## src/rtl/pwm_pkg.sv

```systemverilog
// Shared definitions for the multi-channel PWM generator: count direction
// encodings, channel-index width helper and duty saturation.
package pwm_pkg;

    // Count directions used by the center-aligned (up/down) mode
    localparam logic CNT_UP   = 1'b0;
    localparam logic CNT_DOWN = 1'b1;

    // Channel index width: clog2(channels), never narrower than one bit
    function automatic int ch_width(input int channels);
        int w;
        if (channels > 1) begin
            w = $clog2(channels);
        end else begin
            w = 1;
        end
        return w;
    endfunction

    // Clamp a duty request to 2^width, the value that means 100 % on time
    function automatic logic [31:0] duty_sat(input logic [31:0] duty, input int width);
        logic [31:0] limit_v;
        limit_v = 32'd1 << width;
        if (duty > limit_v) begin
            return limit_v;
        end else begin
            return duty;
        end
    endfunction

endpackage

```

## src/rtl/pwm_prescaler.sv

```systemverilog
// Shared prescaler: emits a one-cycle tick every prescale+1 clock cycles
// while enabled; held at zero while disabled so a restart is aligned.
module pwm_prescaler #(
    parameter int PRESCALE_W = 16
) (
    input  logic                  clk,
    input  logic                  rst_n,
    input  logic                  ena,
    input  logic [PRESCALE_W-1:0] prescale,
    output logic                  tick
);

    logic [PRESCALE_W-1:0] pre_cnt_r;
    logic                  tick_s;

    // Tick when the count reaches (or, after a live decrease, passes) prescale
    always_comb begin
        tick_s = 1'b0;
        if (ena && (pre_cnt_r >= prescale)) begin
            tick_s = 1'b1;
        end else begin
            tick_s = 1'b0;
        end
    end

    // Prescale counter: cleared when disabled or on tick, otherwise counts up
    always_ff @(posedge clk or negedge rst_n) begin
        if (!rst_n) begin
            pre_cnt_r <= '0;
        end else if (!ena) begin
            pre_cnt_r <= '0;
        end else if (tick_s) begin
            pre_cnt_r <= '0;
        end else begin
            pre_cnt_r <= pre_cnt_r + PRESCALE_W'(1);
        end
    end

    assign tick = tick_s;

endmodule

```

## src/rtl/pwm_multi_ch.sv

```systemverilog
// Multi-channel PWM generator. One shared prescaler and period counter drive
// CHANNELS comparators with double-buffered duty values that swap in at the
// period boundary. Optional center-aligned counting is built only when the
// macro PWM_CENTER_EN is defined; otherwise the block is edge-aligned only.
module pwm_multi_ch
    import pwm_pkg::*;
#(
    parameter  int WIDTH      = 8,
    parameter  int CHANNELS   = 4,
    parameter  int PRESCALE_W = 16,
    localparam int CH_W       = ch_width(CHANNELS)
) (
    input  logic                  clk,
    input  logic                  rst_n,
    input  logic                  ena,
    input  logic [PRESCALE_W-1:0] prescale,
    input  logic                  center_mode,
    input  logic                  wr_en,
    input  logic [CH_W-1:0]       wr_ch,
    input  logic [WIDTH:0]        wr_duty,
    output logic [CHANNELS-1:0]   pwm_out,
    output logic                  period_start
);

    localparam int                DW       = WIDTH + 1;
    localparam logic [WIDTH-1:0]  CNT_MAX  = {WIDTH{1'b1}};
    localparam logic [WIDTH-1:0]  CNT_ONE  = WIDTH'(1);
    localparam logic [CH_W:0]     CH_LIMIT = (CH_W + 1)'(CHANNELS);

    logic                tick_s;
    logic                boundary_s;
    logic [WIDTH-1:0]    cnt_r;
    logic [WIDTH-1:0]    cnt_nxt_s;
    logic                wr_ok_s;
    logic [DW-1:0]       wr_sat_s;
    logic [DW-1:0]       shadow_r     [CHANNELS];
    logic [DW-1:0]       shadow_nxt_s [CHANNELS];
    logic [DW-1:0]       active_r     [CHANNELS];
    logic [CHANNELS-1:0] pwm_r;
    logic                period_start_r;

    pwm_prescaler #(
        .PRESCALE_W (PRESCALE_W)
    ) u_prescaler (
        .clk      (clk),
        .rst_n    (rst_n),
        .ena      (ena),
        .prescale (prescale),
        .tick     (tick_s)
    );

`ifdef PWM_CENTER_EN
    logic dir_r;
    logic dir_nxt_s;
    logic mode_r;

    // Next count: up/down triangle when center mode is latched, else sawtooth
    always_comb begin
        cnt_nxt_s  = cnt_r;
        dir_nxt_s  = dir_r;
        boundary_s = 1'b0;
        if (!tick_s) begin
            cnt_nxt_s = cnt_r;
        end else if (mode_r) begin
            if (dir_r == CNT_UP) begin
                if (cnt_r == CNT_MAX) begin
                    dir_nxt_s = CNT_DOWN;
                    cnt_nxt_s = cnt_r - CNT_ONE;
                end else begin
                    cnt_nxt_s = cnt_r + CNT_ONE;
                end
            end else begin
                if (cnt_r == CNT_ONE) begin
                    dir_nxt_s  = CNT_UP;
                    cnt_nxt_s  = '0;
                    boundary_s = 1'b1;
                end else begin
                    cnt_nxt_s = cnt_r - CNT_ONE;
                end
            end
        end else begin
            dir_nxt_s  = CNT_UP;
            cnt_nxt_s  = cnt_r + CNT_ONE;
            boundary_s = (cnt_r == CNT_MAX);
        end
    end

    // Direction state; counting mode is only re-sampled at a boundary or while idle
    always_ff @(posedge clk or negedge rst_n) begin
        if (!rst_n) begin
            dir_r  <= CNT_UP;
            mode_r <= 1'b0;
        end else if (!ena) begin
            dir_r  <= CNT_UP;
            mode_r <= center_mode;
        end else begin
            dir_r <= dir_nxt_s;
            if (boundary_s) begin
                mode_r <= center_mode;
            end else begin
                mode_r <= mode_r;
            end
        end
    end
`else
    logic unused_center_s;
    assign unused_center_s = center_mode;

    // Next count: edge-aligned sawtooth, boundary on the wrap from max to zero
    always_comb begin
        cnt_nxt_s  = cnt_r;
        boundary_s = 1'b0;
        if (tick_s) begin
            cnt_nxt_s  = cnt_r + CNT_ONE;
            boundary_s = (cnt_r == CNT_MAX);
        end else begin
            cnt_nxt_s  = cnt_r;
            boundary_s = 1'b0;
        end
    end
`endif

    // Period counter, parked at zero while disabled so a restart begins at 0
    always_ff @(posedge clk or negedge rst_n) begin
        if (!rst_n) begin
            cnt_r <= '0;
        end else if (!ena) begin
            cnt_r <= '0;
        end else begin
            cnt_r <= cnt_nxt_s;
        end
    end

    // Write decode, saturation, and the shadow values after this cycle's write
    always_comb begin
        wr_ok_s  = 1'b0;
        wr_sat_s = DW'(duty_sat(32'(wr_duty), WIDTH));
        if (wr_en && ({1'b0, wr_ch} < CH_LIMIT)) begin
            wr_ok_s = 1'b1;
        end else begin
            wr_ok_s = 1'b0;
        end
        for (int i = 0; i < CHANNELS; i++) begin
            if (wr_ok_s && (wr_ch == CH_W'(i))) begin
                shadow_nxt_s[i] = wr_sat_s;
            end else begin
                shadow_nxt_s[i] = shadow_r[i];
            end
        end
    end

    // Shadow registers take writes at any time
    always_ff @(posedge clk or negedge rst_n) begin
        if (!rst_n) begin
            for (int i = 0; i < CHANNELS; i++) begin
                shadow_r[i] <= '0;
            end
        end else begin
            for (int i = 0; i < CHANNELS; i++) begin
                shadow_r[i] <= shadow_nxt_s[i];
            end
        end
    end

    // Active duties swap in at a boundary (including a coincident write) or track while idle
    always_ff @(posedge clk or negedge rst_n) begin
        if (!rst_n) begin
            for (int i = 0; i < CHANNELS; i++) begin
                active_r[i] <= '0;
            end
        end else if (!ena || boundary_s) begin
            for (int i = 0; i < CHANNELS; i++) begin
                active_r[i] <= shadow_nxt_s[i];
            end
        end else begin
            for (int i = 0; i < CHANNELS; i++) begin
                active_r[i] <= active_r[i];
            end
        end
    end

    // Registered comparators and period pulse; compare is one bit wider than cnt
    always_ff @(posedge clk or negedge rst_n) begin
        if (!rst_n) begin
            pwm_r          <= '0;
            period_start_r <= 1'b0;
        end else begin
            for (int i = 0; i < CHANNELS; i++) begin
                pwm_r[i] <= ena && ({1'b0, cnt_r} < active_r[i]);
            end
            period_start_r <= boundary_s;
        end
    end

    assign pwm_out      = pwm_r;
    assign period_start = period_start_r;

endmodule

```

## config.mk

```make
export PLATFORM = asap7
export DESIGN_NAME = pwm_multi_ch
export DESIGN_NICKNAME = d
export VERILOG_FILES = /design/src/rtl/pwm_pkg.sv /design/src/rtl/pwm_prescaler.sv /design/src/rtl/pwm_multi_ch.sv
export SDC_FILE = /design/constraint.sdc
export NUM_CORES = 1
export LEC_CHECK = 0
export BUFFER_PORTS_ARGS = -buffer_cell BUFx3_ASAP7_75t_R
export CAP_MARGIN = 20
export CORE_ASPECT_RATIO = 1.1
export CORE_UTILIZATION = 35
export CORNER = WC
export DETAILED_ROUTE_END_ITERATION = 7
export PLACE_DENSITY_LB_ADDON = 0.1
export RECOVER_POWER = 50
export SYNTH_ARGS = -nofsm -noshare
export SYNTH_HDL_FRONTEND = slang
export SYNTH_SLANG_ARGS = --single-unit
```

## constraint.sdc

```tcl
# times in ps, capacitances in fF
create_clock -name clk -period 670 [get_ports clk]
set_clock_uncertainty 20 [all_clocks]
set_input_delay 134 -clock clk [delete_from_list [all_inputs] [get_ports clk]]
set_output_delay 134 -clock clk [all_outputs]
set_load 10 [all_outputs]
```

==> flow_metrics.py, run 1 <==
metrics = {
    "outcome": {
        "outcome": "finished with violations",
        "violations": "slew limit",
    },
    "hold_path": {
        "min_path_cells": 2,
        "min_path_type": "in -> reg",
        "hold_path_end": "period_start",
        "min_from": "ena",
    },
    "logic_synthesis": {
        "yosys_warnings": 1,
        "synthCells": 525,
        "synth_area_leader_cell": "DFFASRHQNx1",
        "ys_seq_area_frac": 0.493,
        "synth_top_area_frac": 0.493,
        "avgSynthCellArea_um2": 0.148,
        "synth_area_um2": 77.7,
        "ys_types": 34,
        "synthFlopType": "DFFASRHQNx1",
        "async_flop_share": 1.00,
        "synth_area_leaders": "DFFASRHQNx1 (49%), OA21x2 (5.6%), AO21x1 (4.5%), AND2x2 (4.1%), AOI21x1 (4.1%)",
        "synth-seq-cells": 101,
    },
    "critical_path": {
        "rr_endpoint": "cnt_r[7]",
        "worstSetupPathType": "reg -> reg",
        "slowest_delay_ps": 115,
        "crit_chain": "XNOR2x2 -> OR5x1 -> AOI211x1 -> AOI211x1 -> BUFx3 -> OR3x1 -> AOI21x1",
        "required_ps": 716,
        "crit_buf_inv": 1,
        "cp_max_fo": 36,
        "reg2reg_from": "u_prescaler.pre_cnt_r[14]",
        "worst_path_most_repeated_cell": "AOI211x1",
        "ff2ff_path_depth": 7,
        "crit_family": "simple AND/OR/NAND/NOR gates",
        "start_kind": "register",
        "cp_data_arrival_time_ps": 656,
        "ff2ff_setup_slack_ps": 60,
        "cpMaxStageDelayCell": "DFFASRHQNx1",
        "worst_setup_path_end_kind": "register",
    },
    "global_route": {
        "grt_overflow": 0,
        "grt_pass1_wl_mm": 2.49,
        "grt_max_degree": 60,
        "grt_pass1_vias": 4819,
        "grt_use_total": 0.0688,
    },
    "cts": {
        "post-cts-setup-buffers": 0,
        "cts_root_buffer": "BUFx4",
        "cts_max_path_buffers": 2,
        "clock_sinks": 101,
        "h-tree-depth": 3,
        "cts_tree": "done",
        "cts_made_buffers": 9,
        "clk_pin_slew_ps": 44,
        "hold_buffers": 0,
        "clk_latency_ps": 98,
        "ctsResizeCount": 0,
    },
    "placement": {
        "post-place-ws_ps": 25.0,
        "io_buffers": 35,
        "post-dp-hpwl_mm": 1.11,
        "place_congestion": 0.564,
        "placedCellCount": 763,
    },
    "die": {
        "fp-row-count": 57,
        "floorplan.io_pins": 37,
        "fp.coreArea_um2": 218,
        "dieArea_um2": 286,
        "fp.dieH_um": 17.6,
        "start_util": 0.357,
        "die_w_um": 16.2,
    },
    "timing": {
        "maxSlewViolCount": 74,
        "clock.fmax_ghz": 1.64,
        "period_needed_ps": 610,
        "worstMarginPinSlew_ps": 403,
        "setup_viol": 0,
        "maxSlewHeadroom": -0.259,
        "period_share": 0.910,
        "setup_ws_ps": 60.2,
        "rsz0062_at_grt": "false",
        "final-hold-violation-count": 0,
        "finalSetupTns_ps": 0,
    },
    "flow_run": {
        "cap_violations": 0,
    },
    "routing": {
        "ant_nets": 0,
        "route.m3.wl_um": 811,
        "drt_iter0_drc": 136,
        "dr_total_vias": 5130,
        "drt-m2-wl_um": 651,
        "wl_m4_um": 65,
        "dr.pass1.iters": 3,
        "routed_via_density": 6.59,
        "detail_route.wirelength_mm": 1.56,
        "drc_errors": 0,
        "wire_per_inst_um": 2.01,
    },
    "finish": {
        "syn_to_final_growth_pct": 15.1,
        "stdcell_count": 778,
        "nets": 692,
        "nFillCells": 1129,
        "multi_input_area_um2": 34.5,
        "drive_above_1_share": 0.285,
        "num_antenna_cells": 0,
        "seq_area_um2": 38.3,
    },
    "pwr": {
        "ir_worst_vdd_v": 0.00107,
        "cellPowerDensity_mw_per_mm2": 3270,
        "power.leakage_nw": 795,
        "p_total_mw": 0.293,
    },
}
[cells by family after synthesis]
| logic type | count (synthesis) | share of synthesized area |
|---|---|---|
| AND/OR/NAND/NOR | 159 | 0.184 |
| XOR/XNOR | 9 | 0.0186 |
| other | 1 | 0.000563 |
| buffers and inverters | 93 | 0.0625 |
| adder cells (fa/ha/maj) | 3 | 0.00506 |
| AO/OA/AOI/OAI | 159 | 0.237 |
| flip-flops | 101 | 0.493 |
[layout make-up]
class,instances,share of cell area
Inverter,68,0.0333
Timing Repair Buffer,49,0.0479
Tap cell,114,0.0372
Sequential cell,101,0.428
Tie cell,101,0.0494
Clock buffer,12,0.0153
Clock inverter,3,0.00261
Multi-Input combinational cell,330,0.386
[cells in the mapped netlist (2+ instances only)]
library cell,instances
AND2x2,36
AND3x1,21
AO21x1,40
AO221x1,4
AO222x2,4
AO22x1,5
AO31x2,3
AOI211x1,3
AOI21x1,27
AOI22x1,5
BUFx2,21
BUFx3,4
DFFASRHQNx1,101
INVx1,68
MAJx2,3
NAND2x1,33
NOR2x1,19
OA211x2,7
OA21x2,43
OA22x2,5
OAI21x1,4
OAI22x1,7
OR2x2,13
OR3x1,23
OR4x1,5
OR5x1,6
XNOR2x2,7
XOR2x2,2
[how the worst max path moves through the flow]
| stage | cells after the start | from | endpoint |
|---|---|---|---|
| after floorplan | 7 | prescale[14] | active_r[3] |
| after global placement | 8 | prescale[14] | cnt_r[7] |
| after detailed placement | 8 | prescale[14] | cnt_r[7] |
| after CTS | 7 | u_prescaler.pre_cnt_r[14] | cnt_r[7] |
| after global routing | 7 | u_prescaler.pre_cnt_r[14] | cnt_r[7] |
| final | 7 | u_prescaler.pre_cnt_r[14] | cnt_r[7] |
[power by group]
part | total [mW] | switching [mW] | internal [mW]
Clock | 0.0764 | 0.0459 | 0.0306
Combinational | 0.0691 | 0.0361 | 0.0325
Sequential | 0.147 | 0.0110 | 0.136
[layer usage]
| metal | part of all wire | GRT usage | vias to the layer above |
|---|---|---|---|
| M7 | 0 | 0 | - |
| M6 | 0 | 0 | 0 |
| M5 | 0.023 | 0.0170 | 0 |
| M4 | 0.042 | 0.0144 | 45 |
| M3 | 0.52 | 0.145 | 160 |
| M2 | 0.42 | 0.158 | 2978 |
| M1 | - | - | 1947 |
[layout by cell type, fill, tap and decap left out, types with 23 or more instances in the layout]
master / n
DFFASRHQNx1: 101
TIEHIx1: 101
INVx1: 68
OA21x2: 43
AO21x1: 40
AND2x2: 36
BUFx3: 36
NAND2x1: 33
AOI21x1: 27
OR3x1: 23
[sequential cells by signal, summed over array words and instances, names as in the netlist]
signal and flops:
active_r 36, cnt_r 8, period_start 1, pwm_out 4
shadow_r 36, u_prescaler.pre_cnt_r 16
[per-stage QoR]
step | area [µm²] | util | hold WS, ps
2_1_floorplan | 82.1 | - | 75.7
3_3_place_gp | 87.9 | 0.404 | 81.5
3_5_place_dp | 87.9 | 0.404 | 80.8
4_1_cts | 89.6 | 0.411 | 38.5
5_1_grt | 89.4 | 0.411 | 47.8
6_report | 89.4 | 0.411 | 53.7
Note: power is estimated with default switching activity, not from simulation.
==> inputs of run 2 (changes only) <==
==> constraint.sdc (replaced) <==
# times in ps, capacitances in fF
create_clock -name clk -period 670 [get_ports clk]
set_clock_uncertainty 20 [all_clocks]
set_input_delay 33.5 -clock clk [delete_from_list [all_inputs] [get_ports clk]]
set_output_delay 33.5 -clock clk [all_outputs]
set_load 10 [all_outputs]
==> run 2 against run 1 <==
  * The flow still finishes with violations (slew limit)
  * Register-to-register slack about the same
  * Cell area up 2.5%
  * Setup slack better by 0.98 ps
  * Critical path type unchanged
  * Largest power group unchanged
==> flow_metrics.py, run 2 (synthesis gave the netlist of run 1 again) <==
metrics = {
    "critical_path": {
        "worstSetupPathType": "reg -> reg",
        "required_ps": 715,
        "start_kind": "register",
        "worst_setup_path_end_kind": "register",
        "crit_end": "cnt_r[7]",
        "reg2reg_from": "u_prescaler.pre_cnt_r[14]",
        "cp_max_fo": 54,
        "ff2ff_path_depth": 7,
        "cp_data_arrival_time_ps": 654,
        "crit_start": "u_prescaler.pre_cnt_r[14]",
        "ff2ff_setup_slack_ps": 61,
        "rr_endpoint": "cnt_r[7]",
    },
    "die": {
        "start_util": 0.357,
        "fp-row-count": 57,
        "fp.dieH_um": 17.6,
        "die_w_um": 16.2,
        "fp.coreArea_um2": 218,
        "floorplan.io_pins": 37,
        "dieArea_um2": 286,
    },
    "timing": {
        "period_share": 0.909,
        "period_needed_ps": 609,
        "finalSetupTns_ps": 0,
        "clock.fmax_ghz": 1.64,
        "setup_viol": 0,
        "rsz0062_at_grt": "false",
        "maxSlewHeadroom": -0.382,
        "final-hold-violation-count": 0,
        "worstMarginPinSlew_ps": 442,
        "maxSlewViolCount": 65,
    },
    "cts": {
        "post-cts-setup-buffers": 0,
        "cts_max_path_buffers": 2,
        "h-tree-depth": 3,
        "cts_tree": "done",
        "clock_sinks": 101,
        "clk_pin_slew_ps": 49,
        "clk_latency_ps": 101,
        "hold_buffers": 23,
        "cts_made_buffers": 9,
        "cts_root_buffer": "BUFx4",
    },
    "placement": {
        "place_congestion": 0.543,
        "io_buffers": 35,
        "post-dp-hpwl_mm": 1.13,
        "postPlaceCellArea_um2": 87.8,
    },
    "routing": {
        "wl_m4_um": 75,
        "route.m3.wl_um": 829,
        "routed.top_layer": "M5",
        "dr.pass1.iters": 3,
        "routed_via_density": 6.61,
        "wire_per_inst_um": 2.00,
        "detail_route.wirelength_mm": 1.61,
        "drt-m2-wl_um": 669,
        "drt_iter0_drc": 194,
        "dr_total_vias": 5331,
        "ant_nets": 0,
        "drc_errors": 0,
    },
    "global_route": {
        "grt_overflow": 0,
        "grt_pass1_vias": 5078,
        "grt_max_degree": 65,
        "grt_pass1_wl_mm": 2.57,
        "grt_use_total": 0.0710,
    },
    "finish": {
        "nFillCells": 1119,
        "postLayoutCellArea_um2": 91.7,
        "multi_input_area_um2": 34.5,
        "num_antenna_cells": 0,
        "nets": 720,
        "drive_above_1_share": 0.315,
        "syn_to_final_growth_pct": 18.0,
        "reg.largest.list": "active_r x36, shadow_r x36, u_prescaler.pre_cnt_r x16",
        "seq_area_um2": 38.3,
        "final_cell_mix": "DFFASRHQNx1 (101), TIEHIx1 (101), INVx1 (68)",
    },
    "pwr": {
        "ir_worst_vdd_v": 0.00111,
        "cellPowerDensity_mw_per_mm2": 3190,
        "power.leakage_nw": 815,
    },
    "outcome": {
        "outcome": "finished with violations",
        "violations": "slew limit",
    },
    "flow_run": {
        "cap_violations": 0,
    },
    "hold_path": {
        "min_path_type": "in -> reg",
    },
}
[run 2: worst min-delay path by stage]
stage,endpoint,startpoint,depth (start not counted)
2_1_floorplan,active_r[0],rst_n,0
3_3_place_gp,cnt_r[6],ena,2
3_5_place_dp,shadow_r[35],wr_duty[8],2
4_1_cts,shadow_r[10],wr_duty[1],5
5_1_grt,shadow_r[3],wr_duty[3],4
6_report,shadow_r[15],wr_duty[6],5
[run 2: power breakdown]
part	switching, mW	leakage, nW	internal (mW)	total, mW
Sequential	0.0110	243	0.136	0.147
Combinational	0.0368	548	0.0340	0.0714
Clock	0.0502	24.5	0.0243	0.0746
Total	0.0981	815	0.194	0.293
[run 2: worst max-delay path, stage by stage, from the launching register on]
cell	delay, ps
DFFASRHQNx1	115
XNOR2x2	67
OR5x1	89
AOI211x1	49
AOI211x1	55
BUFx5	92
OR3x1	66
AOI21x1	20
[run 2: metrics by stage]
| step | utilization | worst slack (ps) | cells | power (mW) | hold slack [ps] |
|---|---|---|---|---|---|
| floorplan | - | 94.4 | 625 | 0.204 | -14.7 |
| finish | 0.421 | 61.1 | 807 | 0.293 | 4.20 |
| detailed placement | 0.403 | 62.5 | 764 | 0.220 | 62.8 |
| CTS | 0.421 | 53.6 | 803 | 0.295 | 0.122 |
| global route | 0.421 | 38.8 | 807 | 0.304 | 1.49 |
| global placement | 0.403 | 69.3 | 764 | 0.219 | 62.8 |
[run 2: area by class of cell]
cell class	count	share of cell area
Clock buffer	10	0.0108
Tap cell	114	0.0362
Sequential cell	101	0.417
Clock inverter	6	0.0105
Multi-Input combinational cell	330	0.377
Tie cell	101	0.0482
Timing Repair Buffer	77	0.0677
Inverter	68	0.0324
[run 2: layer usage]
metal  up-vias  global-route usage
M1        2004                   -
M3         180               0.150
M6           0                   0
M5           0              0.0185
M7           -                   0
M4          43              0.0150
M2        3104               0.163
==> inputs of run 3 (changes only) <==
Settings changed: REMOVE_ABC_BUFFERS set to 1.
==> run 3 against run 2 <==
  * The run still ends with slew limit unresolved
  * Routed wire length fell by 3.0%
  * Non-clock buffer count decreased by 15
  * Sequential power is essentially flat
  * Register-to-register slack worse by 31 ps
  * Cell area shrank 1.6%
  * Worst hold slack better by 1.6 ps
  * Cell count decreased by 2.2%
  * Flip-flop and latch count unchanged
  * Core utilization shrank 0.69 points
  * First-iteration DRC count fell by 34%
  * Global-route usage decreased by 0.23 points
  * Combinational power down 2%
  * Critical path type unchanged
  * Critical endpoint unchanged
  * Largest power group unchanged
==> flow_metrics.py, run 3 (synthesis gave the netlist of run 1 again) <==
metrics = {
    "routing": {
        "routed_via_density": 6.67,
        "dr_total_vias": 5264,
        "wl_m4_um": 77,
        "drt-m2-wl_um": 658,
        "ant_nets": 0,
        "dr.pass1.iters": 3,
        "detail_route.wirelength_mm": 1.56,
        "drc_errors": 0,
        "routed.top_layer": "M5",
        "wire_per_inst_um": 1.98,
        "drt_iter0_drc": 129,
        "route.m3.wl_um": 797,
    },
    "global_route": {
        "grt_overflow": 0,
        "grt_pass1_vias": 4898,
        "grt_max_degree": 65,
        "grt_pass1_wl_mm": 2.50,
        "grt_use_total": 0.0687,
    },
    "cts": {
        "clk_pin_slew_ps": 42,
        "cts_made_buffers": 9,
        "post-cts-setup-buffers": 0,
        "hold_buffers": 15,
        "cts_max_path_buffers": 2,
        "clock_sinks": 101,
        "h-tree-depth": 3,
        "cts_root_buffer": "BUFx4",
        "cts_tree": "done",
        "clk_latency_ps": 96,
    },
    "die": {
        "start_util": 0.357,
        "fp-row-count": 57,
        "fp.coreArea_um2": 218,
        "floorplan.io_pins": 37,
        "die_w_um": 16.2,
        "dieArea_um2": 286,
        "fp.dieH_um": 17.6,
    },
    "critical_path": {
        "slowest_delay_ps": 117,
        "start_kind": "register",
        "worst_setup_path_end_kind": "register",
        "crit_buf_inv": 1,
        "crit_chain": "XNOR2x2 -> OR5x1 -> AOI211x1 -> AOI211x1 -> BUFx5 -> OR3x1 -> AOI21x1",
        "cp_max_fo": 54,
        "cpMaxStageDelayCell": "DFFASRHQNx1",
        "worstSetupPathType": "reg -> reg",
        "crit_family": "simple AND/OR/NAND/NOR gates",
        "worst_path_most_repeated_cell": "AOI211x1",
        "cp_data_arrival_time_ps": 686,
        "required_ps": 716,
    },
    "finish": {
        "syn_to_final_growth_pct": 16.1,
        "num_antenna_cells": 0,
        "nets": 705,
        "nFillCells": 1114,
        "reg.largest.list": "active_r x36, shadow_r x36, u_prescaler.pre_cnt_r x16",
        "final_cell_mix": "DFFASRHQNx1 (101), TIEHIx1 (101), INVx1 (68)",
        "drive_above_1_share": 0.296,
        "postLayoutCellArea_um2": 90.2,
    },
    "pwr": {
        "power.leakage_nw": 800,
        "ir_worst_vdd_v": 0.000931,
        "p_total_mw": 0.292,
        "cellPowerDensity_mw_per_mm2": 3240,
    },
    "timing": {
        "period_needed_ps": 639,
        "finalSetupTns_ps": 0,
        "setup_viol": 0,
        "maxSlewViolCount": 65,
        "period_share": 0.954,
        "maxSlewHeadroom": -0.360,
        "final-hold-violation-count": 0,
        "worstMarginPinSlew_ps": 435,
        "clock.fmax_ghz": 1.56,
        "rsz0062_at_grt": "false",
    },
    "placement": {
        "post-dp-hpwl_mm": 1.08,
        "io_buffers": 35,
        "postPlaceCellArea_um2": 87.4,
        "place_congestion": 0.520,
    },
    "outcome": {
        "violations": "slew limit",
        "outcome": "finished with violations",
    },
    "flow_run": {
        "cap_violations": 0,
    },
    "hold_path": {
        "min_path_type": "in -> reg",
    },
}
## run 3: changes by cell type in the layout (fill, tap and decap cells not counted), sizes merged
cell | before | now
INV | 72 | 69
BUF | 87 | 74
CKINVDC | 2 | 0
## run 3: tightest hold or removal path: cells and delay by family
family	cells	cell delay, ps
AOI/OAI and AO/OA	1	35
buffers and inverters	3	62
and+or+nand+nor	1	19
## run 3: cell type report
class / count / area, µm² / area share
Inverter: 68 / 2.97 / 0.0330
Tie cell: 101 / 4.42 / 0.0490
Clock inverter: 1 / 0.0729 / 0.000808
Multi-Input combinational cell: 330 / 34.5 / 0.383
Timing Repair Buffer: 62 / 5.12 / 0.0567
Clock buffer: 12 / 1.47 / 0.0163
Sequential cell: 101 / 38.3 / 0.424
Tap cell: 114 / 3.32 / 0.0369
## run 3: worst paths after layout
| kind | start | to | slack [ps] | cells after the start |
|---|---|---|---|---|
| min in group asynchronous | rst_n | active_r[10] | 43 | 4 |
| max | u_prescaler.pre_cnt_r[14] | cnt_r[7] | 31 | 7 |
| min | wr_duty[1] | shadow_r[10] | 6 | 5 |
| min reg2reg | shadow_r[26] | shadow_r[26] | 79 | 2 |
| max in group asynchronous | rst_n | u_prescaler.pre_cnt_r[8] | 443 | 4 |
| max reg2reg | u_prescaler.pre_cnt_r[14] | cnt_r[7] | 31 | 7 |
## run 3: layer usage
layer | track usage | vias to the layer above
M5 | 0.0191 | 0
M3 | 0.143 | 194
M2 | 0.160 | 3062
M4 | 0.0135 | 37
M1 | - | 1971
M7 | 0 | -
M6 | 0 | 0
## run 3: stage by stage
step | hold WS (ps) | cells | setup slack, ps | util
finish | 5.79 | 789 | 30.5 | 0.414
global route | 0.373 | 789 | 27.6 | 0.414
CTS | 0.978 | 786 | 49.5 | 0.414
detailed placement | 60.0 | 758 | 56.4 | 0.401
global placement | 60.4 | 758 | 63.7 | 0.401
floorplan | -14.7 | 600 | -280 | -
## run 3: power breakdown
part           total, mW  switching (mW)  internal, mW
combinational     0.0697          0.0360        0.0332
clock             0.0759          0.0436        0.0322
sequential         0.147          0.0108         0.136
total              0.292          0.0904         0.201
